==> config.mk <==
export PLATFORM = asap7
export DESIGN_NAME = dispenser_arbiter
export DESIGN_NICKNAME = d
export VERILOG_FILES = /design/src/rtl/dispenser_arbiter.sv
export SDC_FILE = /design/constraint.sdc
export NUM_CORES = 1
export LEC_CHECK = 0
export BUFFER_PORTS_ARGS = -buffer_cell BUFx2_ASAP7_75t_R
export CAP_MARGIN = 15
export CORE_UTILIZATION = 50
export CORNER = TC
export CTS_BUF_LIST = BUFx8_ASAP7_75t_R
export DETAILED_ROUTE_END_ITERATION = 10
export PLACE_DENSITY = 0.78
export SYNTH_ARGS = -nofsm -noshare
export SYNTH_HDL_FRONTEND = slang
export SYNTH_SLANG_ARGS = --single-unit
==> constraint.sdc <==
# times in ps, capacitances in fF
create_clock -name clk -period 290 [get_ports clk]
set_input_delay 0 -clock clk [delete_from_list [all_inputs] [get_ports clk]]
set_output_delay 0 -clock clk [all_outputs]
set_load 5 [all_outputs]
==> src/rtl/dispenser_arbiter.sv <==
// Round-robin arbiter sharing one fill nozzle among four drink FSMs; optional cup timeout via DISPENSE_TIMEOUT_EN.
// Latency: GNT two cycles after REQ, DONE 7 (small) / 11 (large) cycles after REQ with the cup present.
// Backpressure: requests wait while BUSY; the served requester is never preempted, M low stalls the fill.
module dispenser_arbiter (
    input  logic       clk,
    input  logic       reset,
    input  logic [3:0] REQ,
    input  logic [7:0] SIZE,
    input  logic       M,
    output logic [3:0] GNT,
    output logic       VALVE,
    output logic [3:0] DONE,
    output logic [3:0] ABORT,
    output logic       BUSY
);

    typedef enum logic [2:0] {
        S_IDLE,
        S_ARB,
        S_WAIT_CUP,
        S_FILL,
        S_RELEASE
    } state_t;

    state_t     r_state;
    logic [1:0] r_ptr;
    logic [1:0] r_win;
    logic       r_large;
    logic [3:0] r_cnt;
    logic [3:0] r_gnt;
    logic [3:0] r_done;

    logic [1:0] w_win_idx;
    logic       w_win_vld;
    logic [1:0] w_cand;
    logic       w_req_held;
    logic       w_valve;
    logic [3:0] w_last_cnt;

`ifdef DISPENSE_TIMEOUT_EN
    logic [3:0] r_tmr;
    logic [3:0] r_abort;
`endif

    // Scan from the highest offset down so the lowest offset from PTR wins.
    always_comb begin
        w_win_idx = r_ptr;
        w_win_vld = 1'b0;
        w_cand    = r_ptr;
        for (int k = 3; k >= 0; k--) begin
            w_cand = r_ptr + 2'(k);
            if (REQ[w_cand]) begin
                w_win_idx = w_cand;
                w_win_vld = 1'b1;
            end
        end
    end

    assign w_req_held = REQ[r_win];
    // Combinational so a lost cup, a dropped request or reset shuts the valve within the cycle.
    assign w_valve    = (r_state == S_FILL) && M && w_req_held;
    assign w_last_cnt = r_large ? 4'd7 : 4'd3;

    always_ff @(posedge clk or posedge reset) begin
        if (reset) begin
            r_state <= S_IDLE;
            r_ptr   <= 2'd0;
            r_win   <= 2'd0;
            r_large <= 1'b0;
            r_cnt   <= 4'd0;
            r_gnt   <= 4'd0;
            r_done  <= 4'd0;
`ifdef DISPENSE_TIMEOUT_EN
            r_tmr   <= 4'd0;
            r_abort <= 4'd0;
`endif
        end else begin
            r_done <= 4'd0;
`ifdef DISPENSE_TIMEOUT_EN
            r_abort <= 4'd0;
            r_tmr   <= 4'd0;
`endif
            case (r_state)
                S_IDLE: begin
                    if (|REQ) r_state <= S_ARB;
                end
                S_ARB: begin
                    if (w_win_vld) begin
                        r_win   <= w_win_idx;
                        r_large <= (SIZE[{w_win_idx, 1'b0} +: 2] == 2'b10);
                        r_gnt   <= 4'b0001 << w_win_idx;
                        r_state <= S_WAIT_CUP;
                    end else begin
                        r_state <= S_IDLE;
                    end
                end
                S_WAIT_CUP: begin
                    if (!w_req_held) begin
                        r_state <= S_RELEASE;
                    end else if (M) begin
                        r_state <= S_FILL;
`ifdef DISPENSE_TIMEOUT_EN
                    end else if (r_tmr == 4'd15) begin
                        r_abort <= r_gnt;
                        r_state <= S_RELEASE;
                    end else begin
                        r_tmr <= r_tmr + 4'd1;
`endif
                    end
                end
                S_FILL: begin
                    if (!w_req_held) begin
                        r_state <= S_RELEASE;
                    end else if (w_valve) begin
                        r_cnt <= r_cnt + 4'd1;
                        if (r_cnt == w_last_cnt) begin
                            r_done  <= r_gnt;
                            r_state <= S_RELEASE;
                        end
                    end
                end
                S_RELEASE: begin
                    r_ptr   <= r_win + 2'd1;
                    r_cnt   <= 4'd0;
                    r_gnt   <= 4'd0;
                    r_state <= S_IDLE;
                end
                default: r_state <= S_IDLE;
            endcase
        end
    end

    assign GNT   = r_gnt;
    assign VALVE = w_valve;
    assign DONE  = r_done;
    assign BUSY  = (r_state != S_IDLE);
`ifdef DISPENSE_TIMEOUT_EN
    assign ABORT = r_abort;
`else
    assign ABORT = 4'd0;
`endif

endmodule

==> After elaboration in Yosys (flattened, before gate mapping) <==
Index checks and enable logic that the tools add are counted.
{ "classes": {"add_sub_neg": 5, "magnitude_cmp": 5, "eq_ne": 13, "shifts": 2, "muxes": 36, "n_reduce_logical": 11} }
{ "op_table": {"columns": ["cell", "n"], "rows": [
  ["two-way mux 4 bit", 7],
  ["two-way mux 3 bit", 7],
  ["one-hot mux 4 bit (2 select lines)", 2],
  ["less-than comparator 2 x 3 -> 1 bit (second input constant)", 5],
  ["one-hot mux 3 bit (4 select lines)", 1],
  ["binary-select mux 1 bit (select 2 bit)", 5],
  ["two-way mux 2 bit", 5],
  ["two-way mux 1 bit", 9],
  ["inequality test 2 bit (second input constant)", 4],
  ["indexed part select 8 x 4 -> 2 bit", 1],
  ["equality test 3 x 2 -> 1 bit (second input constant)", 2],
  ["inequality test 3 bit (second input constant)", 2],
  ["adder 2 x 1 -> 2 bit (second input constant)", 2],
  ["adder 2 bit (second input constant)", 2],
  ["adder 4 x 1 -> 4 bit (second input constant)", 1],
  ["equality test 4 x 3 -> 1 bit", 1],
  ["AND reduction 2 bit", 2],
  ["AND reduction 4 bit", 1],
  ["nonzero test 2 bit", 2],
  ["OR reduction 4 bit", 1],
  ["left shift 1 x 2 -> 4 bit (first input constant)", 1],
  ["equality test 3 x 1 -> 1 bit (second input constant)", 1],
  ["equality test 3 bit (second input constant)", 1],
  ["logical NOT 3 bit", 1],
  ["other kinds (5)", 6]
]} }
{ "totals": {"ff_bits": 20, "input_bits": 15, "output_inout_bits": 14, "word_cells": 79} }

==> Longest topological paths before layout <==
Gate-level depths: netlist of run 1.
{ "depth": {"word_depth": 10, "mapped_depth": 6, "depth_no_buf": 5} }

==> Worst setup path after synthesis of run 1 <==
Ideal clock, no wire load.
{ "synth_path": {"kind": "register -> register", "from": "reg r_win[0]", "to": "reg r_cnt[2]", "setup_time_ps": 18.6, "arrival_ps": 239.5, "t_required_ps": 271.4, "setup_slack_ps": 31.9, "path_stages_with_launch": 7, "path_buffers": 1, "period_less_slack_ps": 258.1, "path_cell_list": "DFFASRHQNx1 BUFx6f NAND2x1 OA211x2 OR5x1 XOR2x2 AND2x4"} }
{ "synth_between": {"elab_chain_len": 5, "word_cells_on_any_way": 6, "classes_between": "eq/ne (2); mux (2); reduce/logical (2)"} }
{ "synth_lines": {"columns": ["item", "line", "text"], "rows": [
  ["start: declaration", "27", "logic [1:0] r_win;"],
  ["start signal: assignment", "89", "r_win <= w_win_idx;"],
  ["binary-select mux 1 bit (select 2 bit) (*)", "59", "assign w_req_held = REQ[r_win];"],
  ["two-way mux 1 bit (not written as such) (*)", "59", null],
  ["logical AND 1 bit", "61", "assign w_valve = (r_state == S_FILL) && M && w_req_held;"],
  ["inequality test 2 bit (no source line)", null, null],
  ["AND reduction 3 bit (no source line) (*)", null, null],
  ["end signal: assignment", "115", "r_cnt <= r_cnt + 4'd1;"],
  ["end: declaration", "29", "logic [3:0] r_cnt;"]
]} }
Mark *: on every way between the ends. The rest lies on a longest branch, timed or not. The select of a mux whose other input is x is not followed.
A chain may end at the register's enable or synchronous reset.

==> Worst setup path in the final report of run 1 <==
{ "layout_path": {"from": "reg r_win[0]", "to": "out VALVE"} }
{ "layout_between": {"elab_chain_len": 3} }
{ "layout_lines": {"columns": ["item", "line", "text"], "rows": [
  ["binary-select mux 1 bit (select 2 bit)", "59", null],
  ["two-way mux 1 bit (not written as such)", "59", null],
  ["logical AND 1 bit", "61", null],
  ["end: declaration", "11", "output logic VALVE,"]
]} }
No other way between the ends. The select of a mux whose other input is x is not followed.

==> impl_metrics.ini, run 1 <==
[sta]
skew_ps = 2.39
period_share = 0.951
timing.final.max_slew_violations = 0
rsz0062_at_grt = false
setup_tns_ps = 0
hold_violations = 0
tightest_slew_ps = 169
setup_viol = 0
period_needed_ps = 276
max_freq_mhz = 3630
slew_headroom = 0.471

[grt]
gr-total-overflow = 0
grt_usage = 0.0635
grt_max_degree = 21
grt_pass1_vias = 1180
grt_pass1_wl_um = 498

[clock_network]
hold_buffers = 1
cts_sinks = 20
cts_setup_buffers = 0
cts_buffers = 3
insertion_delay_ps = 45
cts_htree_levels = 1
tritoncts = done
max-clock-path-buffers = 2
clkTransAtPathRegs_ps = 16
root_buffer = BUFx8
post_cts_resized = 0

[logic_synthesis]
netlist-cell-type-count = 28
synth_flop_cell = DFFASRHQNx1
synth.cell_area_um2 = 17.5
synth_area_per_cell_um2 = 0.133
ys_warn_count = 1
yosysSeqAreaShare = 0.433
yosys_register_bits = 20
ys_async_sr_fraction = 1.00
netlist_instances = 132

[pwr]
comb_power_share = 0.507
p_sw_frac = 0.413
clkPwrFrac = 0.159
ir_worst_vdd_mv = 9.91
p_leak_nw = 13.9
power_frac_seq = 0.335
p_int_uw = 236
power.switching_uw = 166
powerDensity_nw_per_um2 = 18600

[detailed_routing]
drt-wirelength-per-cell_um = 1.34
drt_iter0_markers = 26
ant_nets = 0
dr.pass1.iters = 3
avgViaCountPerCell = 5.77
finalWirelength_um = 294
drcViolationCount = 0
num_vias = 1264

[worst_setup_path]
critical-path-slowest-cell = DFFASRHQNx1
crit_required_ps = 290
cp.arrival_ps = 276
rr_worst_depth = 5
r2r_slack_ps = 14
worstPathCellList = NAND2x1 -> OA211x2 -> OR4x1 -> INVx1 -> BUFx2
r2r-start = r_win[0]$_DFFE_PP0P_
cpPeakStageDelay_ps = 84
cp-start-kind = register
criticalPathCategory = reg2out
crit_path_end = VALVE
endpoint_kind = primary output
worstReg2RegEnd = r_cnt[2]$_DFFE_PP0P_
crit_fanout = 7
critical_path.startpoint = r_win[0]$_DFFE_PP0P_

[final_layout]
fin_nets = 193
drive_gt1_frac = 0.294
syn2layout_area_growth_pct = 23.4
utilization = 0.647
diodes = 0
num-fill-cells = 187

[floorplan]
ioPinCount = 29
start_util = 0.524
coreArea_um2 = 33.4
num_rows = 21
die_width_um = 7.92
die_h_um = 7.92
dieArea_um2 = 62.6

[outcome]
status = finished clean

[placement]
numPortBuffers = 24
gp_congestion = 0.477
dp_hpwl_um = 239

[hold_path]
min_path_type = in2reg

[job]
cap_viol_max_count = 0
==> flip-flops by register name, indices dropped and copies added (netlist names) <==
signal / count
r_state: 3
r_cnt: 4
r_large: 1
DONE: 4
r_ptr: 2
r_win: 2
GNT: 4
==> worst min path at each step <==
stage	startpoint	end	slack, ps	cells after the start
5_1_grt	M	r_state[0]$_DFFE_PP0P_	3	3
3_5_place_dp	reset	r_cnt[2]$_DFFE_PP0P_	46	2
2_1_floorplan	reset	DONE[0]$_DFF_PP0_	19	1
3_3_place_gp	reset	r_cnt[2]$_DFFE_PP0P_	44	2
6_report	M	r_state[0]$_DFFE_PP0P_	3	3
4_1_cts	M	r_state[0]$_DFFE_PP0P_	4	3
==> per-layer routing <==
layer,vias up,wire (µm),global-route usage,part of all wire
M7,-,0,0,0
M6,0,0,0,0
M5,0,15,0.0243,0.051
M4,23,25,0.0234,0.085
M3,63,150,0.126,0.51
M2,678,102,0.139,0.35
M1,500,-,-,-
==> worst max-delay path: cells and delay by family, from the launching register on <==
family / cells / cell delay, ps
AOI/OAI and AO/OA: 1 / 41
and+or+nand+nor: 2 / 64
buffers and inverters: 2 / 41
DFF: 1 / 84
==> cells in the final DEF, fill, tap and decap left out, types with 3 or more instances in the layout <==
master | synthesis | final
TIEHIx1 | 1 | 20
NOR2x1 | 7 | 7
NAND2x1 | 13 | 13
BUFx2 | 5 | 25
OA21x2 | 5 | 5
OAI21x1 | 5 | 5
OA211x2 | 3 | 3
OR3x1 | 9 | 9
AO21x1 | 5 | 5
INVx1 | 22 | 22
AND3x1 | 7 | 7
AO221x1 | 3 | 3
TIELOx1 | 1 | 4
OR4x1 | 3 | 3
DFFASRHQNx1 | 20 | 20
BUFx8 | 0 | 3
AND2x2 | 6 | 6
==> Yosys cell counts, types with 2 or more instances <==
| master | count | area share |
|---|---|---|
| AO21x1 | 5 | 0.025 |
| INVx1 | 22 | 0.055 |
| AND3x1 | 7 | 0.035 |
| DFFASRHQNx1 | 20 | 0.43 |
| XOR2x2 | 2 | 0.018 |
| AOI21x1 | 2 | 0.013 |
| OR3x1 | 9 | 0.045 |
| OR4x1 | 3 | 0.018 |
| NOR2x1 | 7 | 0.035 |
| AO221x1 | 3 | 0.025 |
| NAND2x1 | 13 | 0.065 |
| AND4x1 | 2 | 0.012 |
| OR2x2 | 2 | 0.010 |
| OAI21x1 | 5 | 0.033 |
| BUFx2 | 5 | 0.021 |
| OA21x2 | 5 | 0.029 |
| XNOR2x2 | 2 | 0.018 |
| AND2x2 | 6 | 0.030 |
| OA211x2 | 3 | 0.020 |
==> power by group through the flow <==
stage / Clock (mW) / Sequential, mW / Combinational (mW)
floorplan: 0 / 0.130 / 0.186
global placement: 0 / 0.135 / 0.201
detailed placement: 0 / 0.137 / 0.203
CTS: 0.0648 / 0.135 / 0.204
global route: 0.0676 / 0.137 / 0.213
finish: 0.0639 / 0.135 / 0.204
==> metrics by stage <==
stage | instances | instance area (µm²) | power, mW | worst slack [ps] | hold slack, ps
2_1_floorplan | 154 | 18.5 | 0.316 | 31.9 | 18.7
3_3_place_gp | 214 | 20.9 | 0.336 | 21.4 | 44.3
3_5_place_dp | 214 | 20.9 | 0.340 | 16.2 | 46.0
4_1_cts | 219 | 21.6 | 0.404 | 14.1 | 3.63
5_1_grt | 219 | 21.6 | 0.418 | 6.26 | 3.29
6_report | 219 | 21.6 | 0.403 | 14.3 | 3.13
==> cell families (layout without fill, tap and decap cells) <==
group | after synthesis | in the layout | share of synthesized area
AOI/OAI and AO/OA | 25 | 25 | 0.164
DFF | 20 | 20 | 0.433
xor gates and xnor gates | 4 | 4 | 0.0367
buffers and inverters | 28 | 51 | 0.0842
and+or+nand+nor | 53 | 53 | 0.277
other | 2 | 24 | 0.00500
==> cell type report <==
type                       instances  area [µm²]  share of cell area
sequential                        20        7.58               0.351
timing repair buffer              25        1.82              0.0844
clock buffer                       3       0.525              0.0243
tap                               42        1.22              0.0567
tie                               24        1.05              0.0486
inverter                          22       0.962              0.0446
clock inverter                     1      0.0729             0.00338
multi-input combinational         82        8.35               0.387
Note: power is estimated with default switching activity, not from simulation.
==> inputs of run 2 (changes only) <==
- CTS_BUF_LIST: BUFx8_ASAP7_75t_R -> BUFx4_ASAP7_75t_R
==> run 2 against run 1 <==
  * Core utilization up 0.35 points
  * Total power down 3.3%
  * Register-to-register slack about the same
  * Via count up 1.3%
  * Sequential power about the same
==> impl_metrics.ini, run 2 (synthesis gave the netlist of run 1 again) <==
[sta]
timing.final.max_slew_violations = 0
hold_slack_ps = 1.34
period_needed_ps = 281
skew_ps = 2.81
rsz0062_at_grt = false
slew_headroom = 0.474
hold_violations = 0
setup_viol = 0
setup_tns_ps = 0
period_share = 0.969
max_freq_mhz = 3560
tightest_slew_ps = 168

[pwr]
p_leak_nw = 14.1
ir_worst_vdd_mv = 9.59
powerDensity_nw_per_um2 = 17900

[grt]
grt_pass1_wl_um = 497
gr-total-overflow = 0
grt_max_degree = 21
grt_usage = 0.0631
grt_pass1_vias = 1185

[worst_setup_path]
criticalPathCategory = reg2out
cp.buffers_inverters = 2
path_delay_family = flip-flops
r2r-start = r_win[0]$_DFFE_PP0P_
cp-start-kind = register
r2r_slack_ps = 14
worstReg2RegEnd = r_cnt[0]$_DFFE_PP0P_
cp.arrival_ps = 281
cpPeakStageDelay_ps = 85
crit_required_ps = 290
critical-path-slowest-cell = DFFASRHQNx1
endpoint_kind = primary output
worstPathCellList = NAND2x1 -> OA211x2 -> OR4x1 -> INVx1 -> BUFx2
crit_fanout = 7
rr_worst_depth = 6

[detailed_routing]
num_vias = 1280
dr_wl_m4_um = 29
ant_nets = 0
wl_m2_um = 101
drt_iter0_markers = 36
drt-wirelength-per-cell_um = 1.33
avgViaCountPerCell = 5.74
finalWirelength_um = 297
wl_m3_um = 150
drcViolationCount = 0
dr.pass1.iters = 4

[clock_network]
max-clock-path-buffers = 2
post_cts_resized = 0
tritoncts = done
root_buffer = BUFx4
cts_buffers = 3
cts_htree_levels = 1
cts_sinks = 20
clkTransAtPathRegs_ps = 23
insertion_delay_ps = 52

[floorplan]
coreArea_um2 = 33.4
die_h_um = 7.92
die_width_um = 7.92
ioPinCount = 29
num_rows = 21
dieArea_um2 = 62.6
start_util = 0.524

[outcome]
status = finished clean

[final_layout]
syn2layout_area_growth_pct = 24.1
fin_nets = 197
num-fill-cells = 191
utilization = 0.651
final_common_cell = BUFx2
diodes = 0
final_cell_mix = BUFx2 (26), INVx1 (22), DFFASRHQNx1 (20), TIEHIx1 (20), NAND2x1 (13)
drive_gt1_frac = 0.309

[placement]
dp_hpwl_um = 239
numPortBuffers = 24
gp_congestion = 0.477

[job]
cap_viol_max_count = 0

[hold_path]
min_path_type = in2async
==> run 2: changes by cell type in the layout (fill, tap and decap cells not counted) <==
cell,before,now
BUFx8,3,0
BUFx3,0,3
BUFx2,25,26
BUFx4,0,3
==> run 2: final cells by class <==
class / instances / area (µm²) / area share
Multi-Input combinational cell: 82 / 8.35 / 0.385
Sequential cell: 20 / 7.58 / 0.349
Timing Repair Buffer: 29 / 2.16 / 0.0994
Tap cell: 42 / 1.22 / 0.0564
Tie cell: 24 / 1.05 / 0.0484
Inverter: 22 / 0.962 / 0.0443
Clock buffer: 3 / 0.306 / 0.0141
Clock inverter: 1 / 0.0729 / 0.00336
==> run 2: what timing repair did <==
action                                  in CTS  in global routing
hold buffers                                 2                  0
endpoints found under the hold margin       21                  0
endpoints found under the setup margin       0                  1
setup buffers                                0                  3
==> run 2: report_power, final <==
group	internal (mW)	total [mW]	switching, mW	leakage, nW
registers	0.105	0.134	0.0298	3.18
clock network	0.0202	0.0462	0.0260	0.435
logic	0.0983	0.209	0.110	10.5
==> run 2: through the flow <==
step | setup slack [ps] | cell area, µm² | cells | power (mW)
after floorplan | 31.9 | 18.5 | 154 | 0.316
after global placement | 21.4 | 20.9 | 214 | 0.336
after detailed placement | 16.2 | 20.9 | 214 | 0.340
after CTS | 4.17 | 21.4 | 220 | 0.386
after global routing | 1.15 | 21.7 | 223 | 0.404
final | 9.11 | 21.7 | 223 | 0.389
==> run 2: worst register-to-register path, delay by kind of cell, from the launching register on <==
| kind | cells | stage delay [ps] |
|---|---|---|
| buffers and inverters | 1 | 24 |
| and+or+nand+nor | 3 | 81 |
| DFF | 1 | 85 |
| xor gates and xnor gates | 1 | 31 |
| AOI/OAI and AO/OA | 1 | 41 |
==> run 2: worst max path at each step <==
stage | startpoint | endpoint | slack, ps | depth (start not counted)
detailed placement | r_win[0]$_DFFE_PP0P_ | r_cnt[2]$_DFFE_PP0P_ | 16 | 5
finish | r_win[0]$_DFFE_PP0P_ | VALVE | 9 | 5
CTS | r_win[0]$_DFFE_PP0P_ | VALVE | 4 | 5
floorplan | r_win[0]$_DFFE_PP0P_ | r_cnt[2]$_DFFE_PP0P_ | 32 | 6
global route | r_win[0]$_DFFE_PP0P_ | VALVE | 1 | 5
global placement | r_win[0]$_DFFE_PP0P_ | r_cnt[2]$_DFFE_PP0P_ | 21 | 5
==> run 2: metal layers <==
layer,GRT usage,vias to the layer above,part of all wire
M1,-,508,-
M2,0.138,672,0.34
M3,0.127,78,0.51
M4,0.0213,22,0.098
M5,0.0243,0,0.054
M6,0,0,0
M7,0,-,0
==> inputs of run 3 (changes only) <==
- BUFFER_PORTS_ARGS: -buffer_cell BUFx2_ASAP7_75t_R -> not set
- DONT_BUFFER_PORTS: not set -> 1
- PLACE_DENSITY: 0.78 -> 0.71
==> run 3 against run 2 <==
  * Worst setup slack improved by 5.0 ps
  * Count of clock-buffer cells in the layout unchanged
  * Maximum frequency increased by 1.8%
  * Die area unchanged
  * Critical path depth unchanged
  * Largest cell class unchanged
==> impl_metrics.ini, run 3 (synthesis gave the netlist of run 1 again) <==
[outcome]
status = finished clean

[detailed_routing]
dr_wl_m4_um = 29
num_vias = 1230
ant_nets = 0
avgViaCountPerCell = 5.83
drt-wirelength-per-cell_um = 1.45
dr.pass1.iters = 4
drcViolationCount = 0
drt_iter0_markers = 27
wl_m2_um = 115
finalWirelength_um = 305
wl_m3_um = 150

[placement]
dp_hpwl_um = 230
numPortBuffers = 0
gp_congestion = 0.506

[job]
cap_viol_max_count = 0

[floorplan]
die_h_um = 7.92
ioPinCount = 29
dieArea_um2 = 62.6
die_width_um = 7.92
coreArea_um2 = 33.4
start_util = 0.524
num_rows = 21

[sta]
tightest_slew_ps = 86.5
max_freq_mhz = 3620
setup_tns_ps = 0
slew_headroom = 0.730
hold_violations = 0
rsz0062_at_grt = false
timing.final.max_slew_violations = 0
setup_viol = 0
skew_ps = 2.82
period_needed_ps = 276
period_share = 0.951

[worst_setup_path]
criticalPathCategory = reg2reg
cp-start-kind = register
endpoint_kind = register
crit_required_ps = 328
cp.arrival_ps = 314
crit_fanout = 7

[clock_network]
cts_setup_buffers = 0
cts_sinks = 20
tritoncts = done
max-clock-path-buffers = 2
clkTransAtPathRegs_ps = 23
post_cts_resized = 0
insertion_delay_ps = 52
cts_buffers = 3
hold_buffers = 17
cts_htree_levels = 1
root_buffer = BUFx4

[final_layout]
fin_nets = 185
final_cell_mix = INVx1 (22), DFFASRHQNx1 (20), TIEHIx1 (20)
drive_gt1_frac = 0.260
diodes = 0
syn2layout_area_growth_pct = 18.8
final_common_cell = INVx1

[grt]
grt_pass1_vias = 1203
grt_usage = 0.0652
grt_pass1_wl_um = 511
gr-total-overflow = 0
grt_max_degree = 21

[hold_path]
min_path_type = in2reg

[pwr]
powerDensity_nw_per_um2 = 18200
ir_worst_vdd_mv = 9.51
p_leak_nw = 12.7
total_power_uw = 378
-- run 3: cell types whose count changed in the layout (fill, tap and decap cells not counted) --
cell | before | now
BUFx2 | 26 | 17
INVx2 | 0 | 1
INVx3 | 1 | 0
BUFx3 | 3 | 0
-- run 3: per-layer routing --
metal	vias to the layer above	track usage	part of all wire
M3	56	0.133	0.49
M4	14	0.0289	0.095
M2	676	0.136	0.38
M7	-	0	0
M1	484	-	-
M5	0	0.0221	0.033
M6	0	0	0
-- run 3: path summary, 6_finish.rpt --
| kind | start | to | slack, ps | cells past startpoint |
|---|---|---|---|---|
| worst max register to register | r_win[0]$_DFFE_PP0P_ | r_cnt[2]$_DFFE_PP0P_ | 14 | 5 |
| worst min-delay path | REQ[1] | GNT[2]$_DFFE_PP0P_ | 0.5 | 5 |
| worst max-delay path | r_win[0]$_DFFE_PP0P_ | r_cnt[2]$_DFFE_PP0P_ | 14 | 5 |
| max in group asynchronous | reset | r_cnt[0]$_DFFE_PP0P_ | 251 | 5 |
| min in group asynchronous | reset | DONE[0]$_DFF_PP0_ | 12 | 5 |
| worst min register to register | GNT[3]$_DFFE_PP0P_ | DONE[3]$_DFF_PP0_ | 57 | 1 |
-- run 3: worst max-delay path, cell delays in order, from the launching register on --
cell and delay (ps):
DFFASRHQNx1 86, NAND2x1 14, OA211x2 41, OR5x1 61, XOR2x2 41, AND2x4 18
-- run 3: power by group --
part / leakage, nW / total [mW] / switching (mW) / internal, mW
registers: 3.18 / 0.134 / 0.0293 / 0.105
logic: 9.12 / 0.198 / 0.108 / 0.0905
clock network: 0.409 / 0.0455 / 0.0258 / 0.0197
-- run 3: layout make-up --
class | instances | area, µm²
fill | 214 | 12.6
multi-input combinational | 82 | 8.35
sequential | 20 | 7.58
timing repair buffer | 17 | 1.24
tap | 42 | 1.22
tie | 24 | 1.05
inverter | 22 | 0.962
clock buffer | 3 | 0.306
clock inverter | 1 | 0.0583
-- run 3: metrics by stage --
step                area (µm²)  setup slack [ps]  utilization  cells  hold WS [ps]
floorplan                 18.5              31.9            -    154          18.7
global placement          19.2              21.2        0.574    190          27.8
detailed placement        19.2              17.3        0.574    190          27.9
CTS                       20.8              14.0        0.623    211         0.449
global route              20.8              5.33        0.623    211          3.89
finish                    20.8              14.1        0.623    211         0.468
